===== src/rtl/code_lock_pkg.sv =====
// Shared key codes, FSM state type and digit classifier for the keypad code lock.
package code_lock_pkg;

  localparam int         KEY_VALID_BIT = 4;
  localparam logic [3:0] KEY_CLEAR     = 4'hC;
  localparam logic [3:0] KEY_RELOCK    = 4'hB;
  localparam logic [3:0] KEY_PROG      = 4'hA;

  typedef enum logic [1:0] {
    ST_ENTRY   = 2'd0,
    ST_OPEN    = 2'd1,
    ST_PROG    = 2'd2,
    ST_LOCKOUT = 2'd3
  } state_t;

  function automatic logic is_digit(input logic [3:0] k);
    return k <= 4'd9;
  endfunction

endpackage


===== src/rtl/code_lock_ctrl_if.sv =====
// Keypad-to-lock signal bundle: keypad side is master, lock controller is slave.
interface code_lock_ctrl_if #(
  parameter int CODE_LEN = 4
);
  localparam int CW = $clog2(CODE_LEN + 1);

  logic [4:0]    keycode;
  logic          open;
  logic          fail;
  logic          locked_out;
  logic          prog_mode;
  logic [CW-1:0] digit_count;

  modport master (
    output keycode,
    input  open, fail, locked_out, prog_mode, digit_count
  );

  modport slave (
    input  keycode,
    output open, fail, locked_out, prog_mode, digit_count
  );
endinterface


===== src/rtl/key_press_detect.sv =====
// Turns the level keycode from the scanner into single-cycle press events.
module key_press_detect
  import code_lock_pkg::*;
(
  input  logic       clk5,
  input  logic       reset,
  input  logic [4:0] keycode,
  output logic       press,
  output logic [3:0] key
);

  logic [4:0] kc_q, kc_d;

  always_comb kc_d = keycode;

  always_ff @(posedge clk5 or posedge reset) begin
    if (reset) kc_q <= '0;
    else       kc_q <= kc_d;
  end

  // Any change to a valid code is a press, so rolling between keys counts too.
  assign press = keycode[KEY_VALID_BIT] && (keycode != kc_q);
  assign key   = keycode[3:0];

endmodule


===== src/rtl/code_lock_ctrl.sv =====
// Combination-lock FSM: digit entry, open/relock, code programming and timed lockout.
module code_lock_ctrl
  import code_lock_pkg::*;
#(
  parameter int                      CODE_LEN       = 4,
  parameter logic [4*CODE_LEN-1:0]   DEFAULT_CODE   = 16'h1296,
  parameter int                      MAX_FAILS      = 3,
  parameter int                      LOCKOUT_CYCLES = 1000
) (
  input  logic            clk5,
  input  logic            reset,
  code_lock_ctrl_if.slave bus
);

  localparam int BW = 4 * CODE_LEN;
  localparam int CW = $clog2(CODE_LEN + 1);
  localparam int FW = $clog2(MAX_FAILS + 1);
  localparam int TW = (LOCKOUT_CYCLES > 1) ? $clog2(LOCKOUT_CYCLES) : 1;

  logic       press;
  logic [3:0] key;

  key_press_detect u_press (
    .clk5    (clk5),
    .reset   (reset),
    .keycode (bus.keycode),
    .press   (press),
    .key     (key)
  );

  state_t        state_q, state_d;
  logic [BW-1:0] entry_q, entry_d;
  logic [CW-1:0] cnt_q, cnt_d;
  logic [BW-1:0] code_q, code_d;
  logic [FW-1:0] fails_q, fails_d;
  logic [TW-1:0] timer_q, timer_d;
  logic          fail_q, fail_d;

  logic [BW-1:0] new_seq;
  logic          last_digit;
  logic          digit_press;

  always_comb begin
    state_d     = state_q;
    entry_d     = entry_q;
    cnt_d       = cnt_q;
    code_d      = code_q;
    fails_d     = fails_q;
    timer_d     = timer_q;
    fail_d      = 1'b0;
    // Shifting left drops the oldest nibble, leaving the last CODE_LEN digits.
    new_seq     = (entry_q << 4) | BW'(key);
    last_digit  = (cnt_q == CW'(CODE_LEN - 1));
    digit_press = press && is_digit(key);

    case (state_q)
      ST_ENTRY: begin
        if (digit_press) begin
          if (last_digit) begin
            cnt_d   = '0;
            entry_d = '0;
            if (new_seq == code_q) begin
              state_d = ST_OPEN;
              fails_d = '0;
            end else begin
              fail_d = 1'b1;
              if (int'(fails_q) + 1 >= MAX_FAILS) begin
                fails_d = FW'(MAX_FAILS);
                state_d = ST_LOCKOUT;
                timer_d = TW'(LOCKOUT_CYCLES - 1);
              end else begin
                fails_d = fails_q + FW'(1);
              end
            end
          end else begin
            entry_d = new_seq;
            cnt_d   = cnt_q + CW'(1);
          end
        end else if (press && key == KEY_CLEAR) begin
          cnt_d   = '0;
          entry_d = '0;
        end
      end

      ST_OPEN: begin
        if (press && key == KEY_RELOCK) begin
          state_d = ST_ENTRY;
        end else if (press && key == KEY_PROG) begin
          state_d = ST_PROG;
          cnt_d   = '0;
          entry_d = '0;
        end
      end

      ST_PROG: begin
        if (digit_press) begin
          if (last_digit) begin
            code_d  = new_seq;
            state_d = ST_ENTRY;
            cnt_d   = '0;
            entry_d = '0;
          end else begin
            entry_d = new_seq;
            cnt_d   = cnt_q + CW'(1);
          end
        end else if (press && key == KEY_CLEAR) begin
          state_d = ST_OPEN;
          cnt_d   = '0;
          entry_d = '0;
        end
      end

      ST_LOCKOUT: begin
        if (timer_q == '0) begin
          state_d = ST_ENTRY;
          fails_d = '0;
          cnt_d   = '0;
          entry_d = '0;
        end else begin
          timer_d = timer_q - TW'(1);
        end
      end

      default: state_d = ST_ENTRY;
    endcase
  end

  always_ff @(posedge clk5 or posedge reset) begin
    if (reset) begin
      state_q <= ST_ENTRY;
      entry_q <= '0;
      cnt_q   <= '0;
      code_q  <= DEFAULT_CODE;
      fails_q <= '0;
      timer_q <= '0;
      fail_q  <= 1'b0;
    end else begin
      state_q <= state_d;
      entry_q <= entry_d;
      cnt_q   <= cnt_d;
      code_q  <= code_d;
      fails_q <= fails_d;
      timer_q <= timer_d;
      fail_q  <= fail_d;
    end
  end

  assign bus.open        = (state_q == ST_OPEN);
  assign bus.fail        = fail_q;
  assign bus.locked_out  = (state_q == ST_LOCKOUT);
  assign bus.prog_mode   = (state_q == ST_PROG);
  assign bus.digit_count = cnt_q;

endmodule

===== src/flat_wrapper.sv =====
// flat-port wrapper written by rule: the top's interface ports become plain ports
module code_lock_ctrl_flat import code_lock_pkg::*;
#(
  parameter int                      CODE_LEN       = 4,
  parameter logic [4*CODE_LEN-1:0]   DEFAULT_CODE   = 16'h1296,
  parameter int                      MAX_FAILS      = 3,
  parameter int                      LOCKOUT_CYCLES = 1000
)
  (clk5, reset, bus_keycode, bus_open, bus_fail, bus_locked_out, bus_prog_mode, bus_digit_count);
  code_lock_ctrl_if #(.CODE_LEN(CODE_LEN)) bus_i ();
  input  logic clk5;
  input  logic reset;
  input wire logic [$bits(bus_i.keycode)-1:0] bus_keycode;
  output wire logic [$bits(bus_i.open)-1:0] bus_open;
  output wire logic [$bits(bus_i.fail)-1:0] bus_fail;
  output wire logic [$bits(bus_i.locked_out)-1:0] bus_locked_out;
  output wire logic [$bits(bus_i.prog_mode)-1:0] bus_prog_mode;
  output wire logic [$bits(bus_i.digit_count)-1:0] bus_digit_count;
  assign bus_i.keycode = bus_keycode;
  assign bus_open = bus_i.open;
  assign bus_fail = bus_i.fail;
  assign bus_locked_out = bus_i.locked_out;
  assign bus_prog_mode = bus_i.prog_mode;
  assign bus_digit_count = bus_i.digit_count;
  code_lock_ctrl #(.CODE_LEN(CODE_LEN), .DEFAULT_CODE(DEFAULT_CODE), .MAX_FAILS(MAX_FAILS), .LOCKOUT_CYCLES(LOCKOUT_CYCLES)) u_core (.clk5(clk5), .reset(reset), .bus(bus_i));
endmodule

===== config.mk =====
export PLATFORM = asap7
export DESIGN_NAME = code_lock_ctrl_flat
export DESIGN_NICKNAME = d
export VERILOG_FILES = /design/src/rtl/code_lock_pkg.sv /design/src/rtl/code_lock_ctrl_if.sv /design/src/rtl/key_press_detect.sv /design/src/rtl/code_lock_ctrl.sv /design/src/flat_wrapper.sv
export SDC_FILE = /design/constraint.sdc
export NUM_CORES = 1
export LEC_CHECK = 0
export BUFFER_PORTS_ARGS = -buffer_cell BUFx2_ASAP7_75t_R
export CAP_MARGIN = 0
export CORE_UTILIZATION = 45
export CORNER = BC
export DETAILED_ROUTE_END_ITERATION = 10
export GPL_TIMING_DRIVEN = 0
export SETUP_SLACK_MARGIN = 40.0
export SLEW_MARGIN = 20
export SYNTH_ARGS = -nofsm -noshare
export SYNTH_HDL_FRONTEND = slang
export SYNTH_SLANG_ARGS = --single-unit

===== constraint.sdc =====
# times in ps, capacitances in fF
create_clock -name clk5 -period 330 [get_ports clk5]
set_clock_uncertainty 10 [all_clocks]
set_input_delay 66 -clock clk5 [delete_from_list [all_inputs] [get_ports clk5]]
set_output_delay 66 -clock clk5 [all_outputs]
set_load 3 [all_outputs]

==> results of run 1 <==
==> through the flow <==
step | hold slack, ps | power, W | cell area (sq um)
after floorplan | 27.8 | 0.000795 | 41.4
after global placement | 30.4 | 0.000852 | 44.4
after detailed placement | 30.9 | 0.000855 | 44.7
after CTS | 8.50 | 0.000952 | 45.2
after global routing | 5.06 | 0.000982 | 45.2
final | 9.45 | 0.000946 | 45.2
==> cell type report <==
class	instances	share of cell area (%)
Clock inverter	2	0.355
Multi-Input combinational cell	160	39.7
Clock buffer	5	0.806
Timing Repair Buffer	14	2.80
Tap cell	68	4.38
Inverter	19	1.87
Buffer	11	2.35
Tie cell	51	4.93
Sequential cell	51	42.7
==> layout by cell type, fill, tap and decap left out, types with 2 or more instances in the layout <==
cell type and instances:
AO21x1 15, AND3x1 15, OA21x2 14, OR2x2 2, OAI21x1 8, AND5x1 3, OAI22x1 12, XNOR2x2 13
XOR2x2 4, NAND2x1 16, DFFASRHQNx1 51, XNOR2x1 3, OA211x2 2, BUFx2 23, BUFx6f 3, AOI21x1 18
AND2x2 8, AND4x1 6, BUFx3 3, OR3x1 6, TIEHIx1 51, INVx1 18, NOR2x1 6
==> sequential cells by signal, indices dropped and copies added, names as in the netlist <==
register,flops
u_core.entry_q,12
u_core.state_q,2
u_core.bus.fail,1
u_core.bus.digit_count,3
u_core.fails_q,2
u_core.u_press.kc_q,5
u_core.timer_q,10
u_core.code_q,16
==> critical path, delay by kind of cell, from the launching register on <==
family | cells | cell delay [ps]
buffers and inverters | 3 | 70
flip-flops | 1 | 61
AND/OR/NAND/NOR | 1 | 28
==> metal layers <==
layer / global-route usage [%] / routed length (um)
M7: 0 / 0
M6: 0 / 0
M3: 13.8 / 329
M2: 16.3 / 290
M4: 1.99 / 32
M5: 1.60 / 10
==> cells by family after synthesis <==
logic type	after synthesis	share of synthesized area, %
other cells	1	0.111
buf+inv	30	4.83
compound gates	72	21.0
simple gates	68	16.5
xor+xnor	20	8.28
flops	51	49.3
==> final timing paths <==
kind                                          end              start
max in group asynchronous        u_core.code_q[4]              reset
max reg2reg                     u_core.entry_q[2]  u_core.timer_q[1]
min in group asynchronous       u_core.code_q[10]              reset
max                                 bus_prog_mode  u_core.state_q[1]
min reg2reg                      u_core.code_q[4]   u_core.code_q[4]
min                        u_core.u_press.kc_q[1]     bus_keycode[1]
==> where the power goes <==
| part | internal (W) | switching [W] |
|---|---|---|
| clock | 0.0000247 | 0.0000748 |
| combinational | 0.000220 | 0.000207 |
| sequential | 0.000325 | 0.0000952 |
==> metrics, run 1 <==
Layout Area Growth over Synthesis=15.2%; RSZ-0062 raised after global routing=false; DRT Pass-1 Iters=2; flop and latch count out of synthesis=51; Initial Util=46.0%; Clock Tree Root=BUFx2; post-synthesis async set-or-reset flop share=100%; first-pass GRT wire length=1.10 mm; Min-Delay Path Class=in -> reg; CP max stage delay=61 ps; Slew HR=71.1%; Crit Path Class=reg -> out; R2R cell count=7; pin count of the biggest net entering global routing=33; CP endpoint kind=output port; num ports=14; area of the multi-input gates=18.0 sq um; CP required=254 ps; # clock sinks=51; worst skew pair latency=43 ps; largest area contributor in the netlist=DFFASRHQNx1; power per cell area=20900 mW/mm^2; die height=11.3 um; most common cell in the synthesized netlist=DFFASRHQNx1; CTS Hold Bufs=0; DR iter-0 viols=48; period utilization=84.7%; worst hold path depth=1; Seq/Total Area, Yosys=49.3%; Seq. cell area=19.3 sq um; Cell Area, Synth=39.2 sq um; # placed instances=374; WL per Instance=1.74 um; prevailing post-synth register cell=DFFASRHQNx1; maxcap violations=0; Final Setup Violations=0; diodes inserted=0; die area=129 sq um; total CTS buffers=5; top cells by area, synth=DFFASRHQNx1, AOI21x1, XNOR2x2, OAI22x1, OA21x2; fillers=458; final-report max-slew violation count=0; TNS Setup=0 ps; antenna-violating nets left=0; Core ar.=85.3 sq um; final WL=663 um; overall via count from detail_route=2403; setup slack at placement=27.1 ps; Top cell by count, worst path=BUFx2; H-tree depth=2; Die W=11.3 um; status=completed; most common library cells after synthesis=DFFASRHQNx1, INVx1, AOI21x1, NAND2x1; total track usage=6.89%; fin util=53.0%; synth warn=1; CP Launch Type=flip-flop; number of global-route vias before repair=2239; CTS tree=built; post-cts gate resize count=0; R2R setup slack=57 ps; gpl congestion=0.545; Net count, final=320; CP Max Fanout=10; grt ovf=0; CP arrival=204 ps; fin cells=381; Critical-path top delay cell=DFFASRHQNx1; share of cells above drive strength 1=25.9%; port bufs=13; Post CTS Setup Buffer Count=0; Worst-path clk slew=34 ps; Avg Cell Area, Syn=0.162 sq um; Hold Fails Final Rpt=0; clock buffer depth=2; Slew @ Worst Pin=92.4 ps; Final HPWL DP=492 um; VDD IR-drop max=4.42 mV; fmax=3580 MHz; row count=34; Period minus WS final=280 ps; crit path cell chain=INVx1 -> AND2x2 -> BUFx2 -> BUFx2; Mapped Cells=242; drc violations=0; Yosys cell types=32; Avg Vias per Cell=6.31; Synth top area share=49.3%; Pleak=22.1 nW; PnR worst setup slack=50.3 ps
No activity file was read; power rests on OpenSTA's default activity.
==> run 2: changes to the inputs <==
--- a/config.mk
+++ b/config.mk
@@ -11,6 +11,7 @@
 export CORNER = BC
 export DETAILED_ROUTE_END_ITERATION = 10
 export GPL_TIMING_DRIVEN = 0
+export PLACE_DENSITY = 0.66
 export SETUP_SLACK_MARGIN = 40.0
 export SLEW_MARGIN = 20
 export SYNTH_ARGS = -nofsm -noshare
==> constraint.sdc (replaced) <==
# times in ps, capacitances in fF
create_clock -name clk5 -period 240 [get_ports clk5]
set_clock_uncertainty 10 [all_clocks]
set_input_delay 48 -clock clk5 [delete_from_list [all_inputs] [get_ports clk5]]
set_output_delay 48 -clock clk5 [all_outputs]
set_load 3 [all_outputs]
==> metrics, run 2 (same netlist as run 1, synthesis figures left out) <==
num ports=14; fin util=61.7%; Core ar.=85.3 sq um; period utilization=98.0%; gr busiest metal=M2; Top reg by flops=u_core.code_q; Crit Path Class=reg -> reg; Period minus WS final=235 ps; Die W=11.3 um; setup slack at placement=-45.3 ps; overall via count from detail_route=2777; die height=11.3 um; antenna-violating nets left=0; top flop regs=u_core.code_q (16), u_core.entry_q (12), u_core.timer_q (10); Avg Vias per Cell=6.38; die area=129 sq um; CP Max Fanout=5; Net count, final=373; CP endpoint kind=flip-flop; row count=34; Final Setup Violations=0; diodes inserted=0; CP Launch Type=flip-flop; power per cell area=30300 mW/mm^2; fmax=4250 MHz; Worst-path clk slew=36 ps; DRT Pass-1 Iters=2; Layout Area Growth over Synthesis=34.1%; M3 routed WL=374 um; number of global-route vias before repair=2450; status=completed; Initial Util=46.0%; Slew @ Worst Pin=66.5 ps; # clock sinks=51; M3 Usage GRT=15.7%; first-pass GRT wire length=1.21 mm; maxcap violations=0; final-report max-slew violation count=0; WL per Instance=1.69 um; RSZ-0062 raised after global routing=true; fillers=438; max FFs per register=16; PnR worst setup slack=4.76 ps; routed wl M4=49 um; share of cells above drive strength 1=40.3%; most frequent cells in the layout=DFFASRHQNx1, TIEHIx1, BUFx3; Clock Tree Root=BUFx2; pin count of the biggest net entering global routing=21; Hold Fails Final Rpt=0; grt ovf=0; gpl congestion=0.546; drc violations=0; routing usage on M4=1.70%; DR iter-0 viols=44; VDD IR-drop max=7.59 mV; GR Util M2=17.8%; final WL=733 um; CTS tree=built; CP required=259 ps; Slew HR=79.2%; clock buffer depth=2; port bufs=13; DRT M2 WL=300 um; CP arrival=254 ps; Final HPWL DP=490 um; Pleak=29.9 nW; Min-Delay Path Class=in -> async; worst skew pair latency=43 ps; total track usage=7.54%; H-tree depth=2; total CTS buffers=5
run 2: path summary, 6_finish.rpt:
path | startpoint | endpoint | slack [ps] | cells past startpoint
worst max-delay path | u_core.u_press.kc_q[0] | u_core.entry_q[3] | 5 | 7
worst min-delay path | reset | u_core.entry_q[2] | 2 | 2
worst max register to register | u_core.u_press.kc_q[0] | u_core.entry_q[3] | 5 | 7
worst min register to register | u_core.code_q[8] | u_core.code_q[8] | 31 | 1
max in group asynchronous | reset | u_core.code_q[4] | 159 | 3
min in group clk5 | bus_keycode[4] | u_core.u_press.kc_q[4] | 5 | 2
run 2: layer usage:
metal	share of wire (%)	up-vias
M1	-	1024
M2	41	1611
M3	51	135
M4	6.7	7
M5	1.1	0
M6	0	0
M7	0	-
run 2: layout make-up:
| cell class | instances | area (sq um) | share of cell area, % |
|---|---|---|---|
| plain buffers | 11 | 1.90 | 3.60 |
| clock buffers | 6 | 0.598 | 1.14 |
| clock inverters | 2 | 0.175 | 0.332 |
| inverters | 19 | 0.948 | 1.80 |
| multi-input cells | 160 | 19.1 | 36.3 |
| flip-flops and latches | 51 | 19.3 | 36.7 |
| well taps | 68 | 1.98 | 3.77 |
| tie cells | 51 | 2.23 | 4.24 |
| repair buffers | 67 | 6.34 | 12.0 |
run 2: worst max-delay path: stages (launching register included):
cell         delay [ps]
DFFASRHQNx1          50
XNOR2x1              17
OR5x2                47
AND2x4               19
NAND2x2               7
AOI221x1             27
BUFx3                29
OAI22x1              12
run 2: metrics by stage:
step           cells  power (W)  TNS [ps]  hold WS [ps]  cell area [sq um]
3_5_place_dp     375    0.00118      -808          30.4               45.5
4_1_cts          430    0.00157         0          2.24               51.5
6_report         435    0.00159         0          2.12               52.6
5_1_grt          435    0.00164     -5.00        0.0500               52.6
2_1_floorplan    292    0.00110     -79.4          27.8               42.1
3_3_place_gp     373    0.00117      -836          30.3               45.0
run 2: what timing repair did:
item / CTS / global route
hold endpoints to repair: 5 / 0
hold buffers: 5 / 0
pin swaps: 27 / 19
setup buffers: 41 / 5
cloned: 1 / 0
gates resized for setup: 32 / 10
endpoints found under the setup margin: 47 / 48
run 2: report_power, final:
part	internal (W)	switching, W	total, W	leakage (nW)
clock network	0.0000638	0.000110	0.000173	0.576
logic	0.000484	0.000390	0.000874	23.3
registers	0.000446	0.0000982	0.000545	6.03
==> run 3: changes to the inputs <==
--- a/config.mk
+++ b/config.mk
@@ -11,7 +11,7 @@
 export CORNER = BC
 export DETAILED_ROUTE_END_ITERATION = 10
 export GPL_TIMING_DRIVEN = 0
-export PLACE_DENSITY = 0.66
+export PLACE_DENSITY_LB_ADDON = 0.1
 export SETUP_SLACK_MARGIN = 40.0
 export SLEW_MARGIN = 20
 export SYNTH_ARGS = -nofsm -noshare
==> metrics, run 3 (same netlist as run 1, synthesis figures left out) <==
diodes inserted=0; number of global-route vias before repair=2397; Core ar.=85.3 sq um; period utilization=97.4%; Slew @ Worst Pin=76.9 ps; Avg Vias per Cell=6.15; pin count of the biggest net entering global routing=33; fin util=60.2%; H-tree depth=2; Period minus WS final=234 ps; total CTS buffers=5; Worst-path clk slew=38 ps; Initial Util=46.0%; drc violations=0; most frequent cells in the layout=DFFASRHQNx1, TIEHIx1, BUFx3; gpl congestion=0.540; top flop regs=u_core.code_q (16), u_core.entry_q (12), u_core.timer_q (10); fmax=4280 MHz; Final Setup Violations=0; Switch Pwr=0.000595 W; TNS Setup=0 ps; port bufs=13; die area=129 sq um; row count=34; Internal Power=0.000983 W; VDD IR-drop max=6.05 mV; CP Launch Type=flip-flop; final-report max-slew violation count=0; antenna-violating nets left=0; total track usage=7.29%; RSZ-0062 raised after global routing=true; placed cell areas=45.3 sq um; CP arrival=252 ps; combinational power share=54.5%; Min-Delay Path Class=in -> async; clock share of power=10.5%; CP required=259 ps; Clock Tree Root=BUFx2; max FFs per register=16; status=completed; # clock sinks=51; WL per Instance=1.67 um; CP Max Fanout=5; Net Sw Frac=37.7%; DR iter-0 viols=25; Net count, final=368; Crit Path Class=reg -> reg; worst skew pair latency=44 ps; maxcap violations=0; die height=11.3 um; setup slack at placement=-47.3 ps; Slew HR=76.0%; Hold Fails Final Rpt=0; Final HPWL DP=477 um; Die W=11.3 um; part of the power in registers=35.0%; post-route cell area=51.4 sq um; power per cell area=30700 mW/mm^2; Pleak=28.2 nW; first-pass GRT wire length=1.17 mm; grt ovf=0; overall via count from detail_route=2643; DRT Pass-1 Iters=3; final WL=716 um; CTS tree=built; Top reg by flops=u_core.code_q; clock buffer depth=2; Layout Area Growth over Synthesis=30.9%; num ports=14; CP endpoint kind=flip-flop; PnR worst setup slack=6.28 ps; share of cells above drive strength 1=39.0%
==> run 3: layout make-up <==
cell class | instances | area, sq um
Sequential cell | 51 | 19.3
Clock buffer | 6 | 0.539
Fill cell | 473 | 33.9
Tie cell | 51 | 2.23
Buffer | 11 | 1.76
Tap cell | 68 | 1.98
Inverter | 19 | 0.962
Timing Repair Buffer | 62 | 5.66
Multi-Input combinational cell | 160 | 18.7
Clock inverter | 2 | 0.190
==> run 3: final timing paths <==
check / startpoint / end / slack (ps) / depth (start not counted)
worst max-delay path: u_core.u_press.kc_q[2] / u_core.entry_q[1] / 6 / 8
worst min-delay path: reset / u_core.code_q[10] / 1 / 2
worst min register to register: u_core.bus.digit_count[2] / u_core.bus.digit_count[2] / 31 / 1
min in group clk5: bus_keycode[4] / u_core.u_press.kc_q[4] / 5 / 2
worst max register to register: u_core.u_press.kc_q[2] / u_core.entry_q[1] / 6 / 8
max in group asynchronous: reset / u_core.code_q[4] / 148 / 3
==> run 3: power groups by stage <==
stage | clock network (W) | registers [W] | logic [W]
after floorplan | 0 | 0.000575 | 0.000526
after global placement | 0 | 0.000589 | 0.000590
after detailed placement | 0 | 0.000588 | 0.000595
after CTS | 0.000167 | 0.000553 | 0.000824
after global routing | 0.000174 | 0.000559 | 0.000894
final | 0.000166 | 0.000552 | 0.000860
==> run 3: repair_timing <==
item | CTS | global route
setup endpoints to repair | 47 | 47
resized for setup | 27 | 3
pin swaps | 17 | 12
cloned | 1 | 0
hold buffers | 5 | 0
endpoints found under the hold margin | 5 | 0
setup buffers | 33 | 9
==> run 3: through the flow <==
| stage | cells | hold slack (ps) | total power, W |
|---|---|---|---|
| finish | 430 | 1.04 | 0.00158 |
| global route | 430 | 1.21 | 0.00163 |
| CTS | 421 | 3.02 | 0.00154 |
| detailed placement | 374 | 30.8 | 0.00118 |
| global placement | 373 | 30.3 | 0.00118 |
| floorplan | 292 | 27.8 | 0.00110 |
==> run 3: per-layer routing <==
layer / wire length (um) / share of wire [%] / GRT usage (%)
M4: 42 / 5.9 / 1.73
M7: 0 / 0 / 0
M2: 294 / 41 / 17.1
M6: 0 / 0 / 0
M5: 8 / 1.1 / 1.30
M3: 371 / 52 / 15.3
==> run 3: critical path: stages, from the launching register on <==
cell and delay (ps):
DFFASRHQNx1 49, XNOR2x1 18, OR5x2 46, AND2x4 19, NAND2x2 7, AOI221x1 19, BUFx3 22, BUFx6f 15
OAI22x1 11
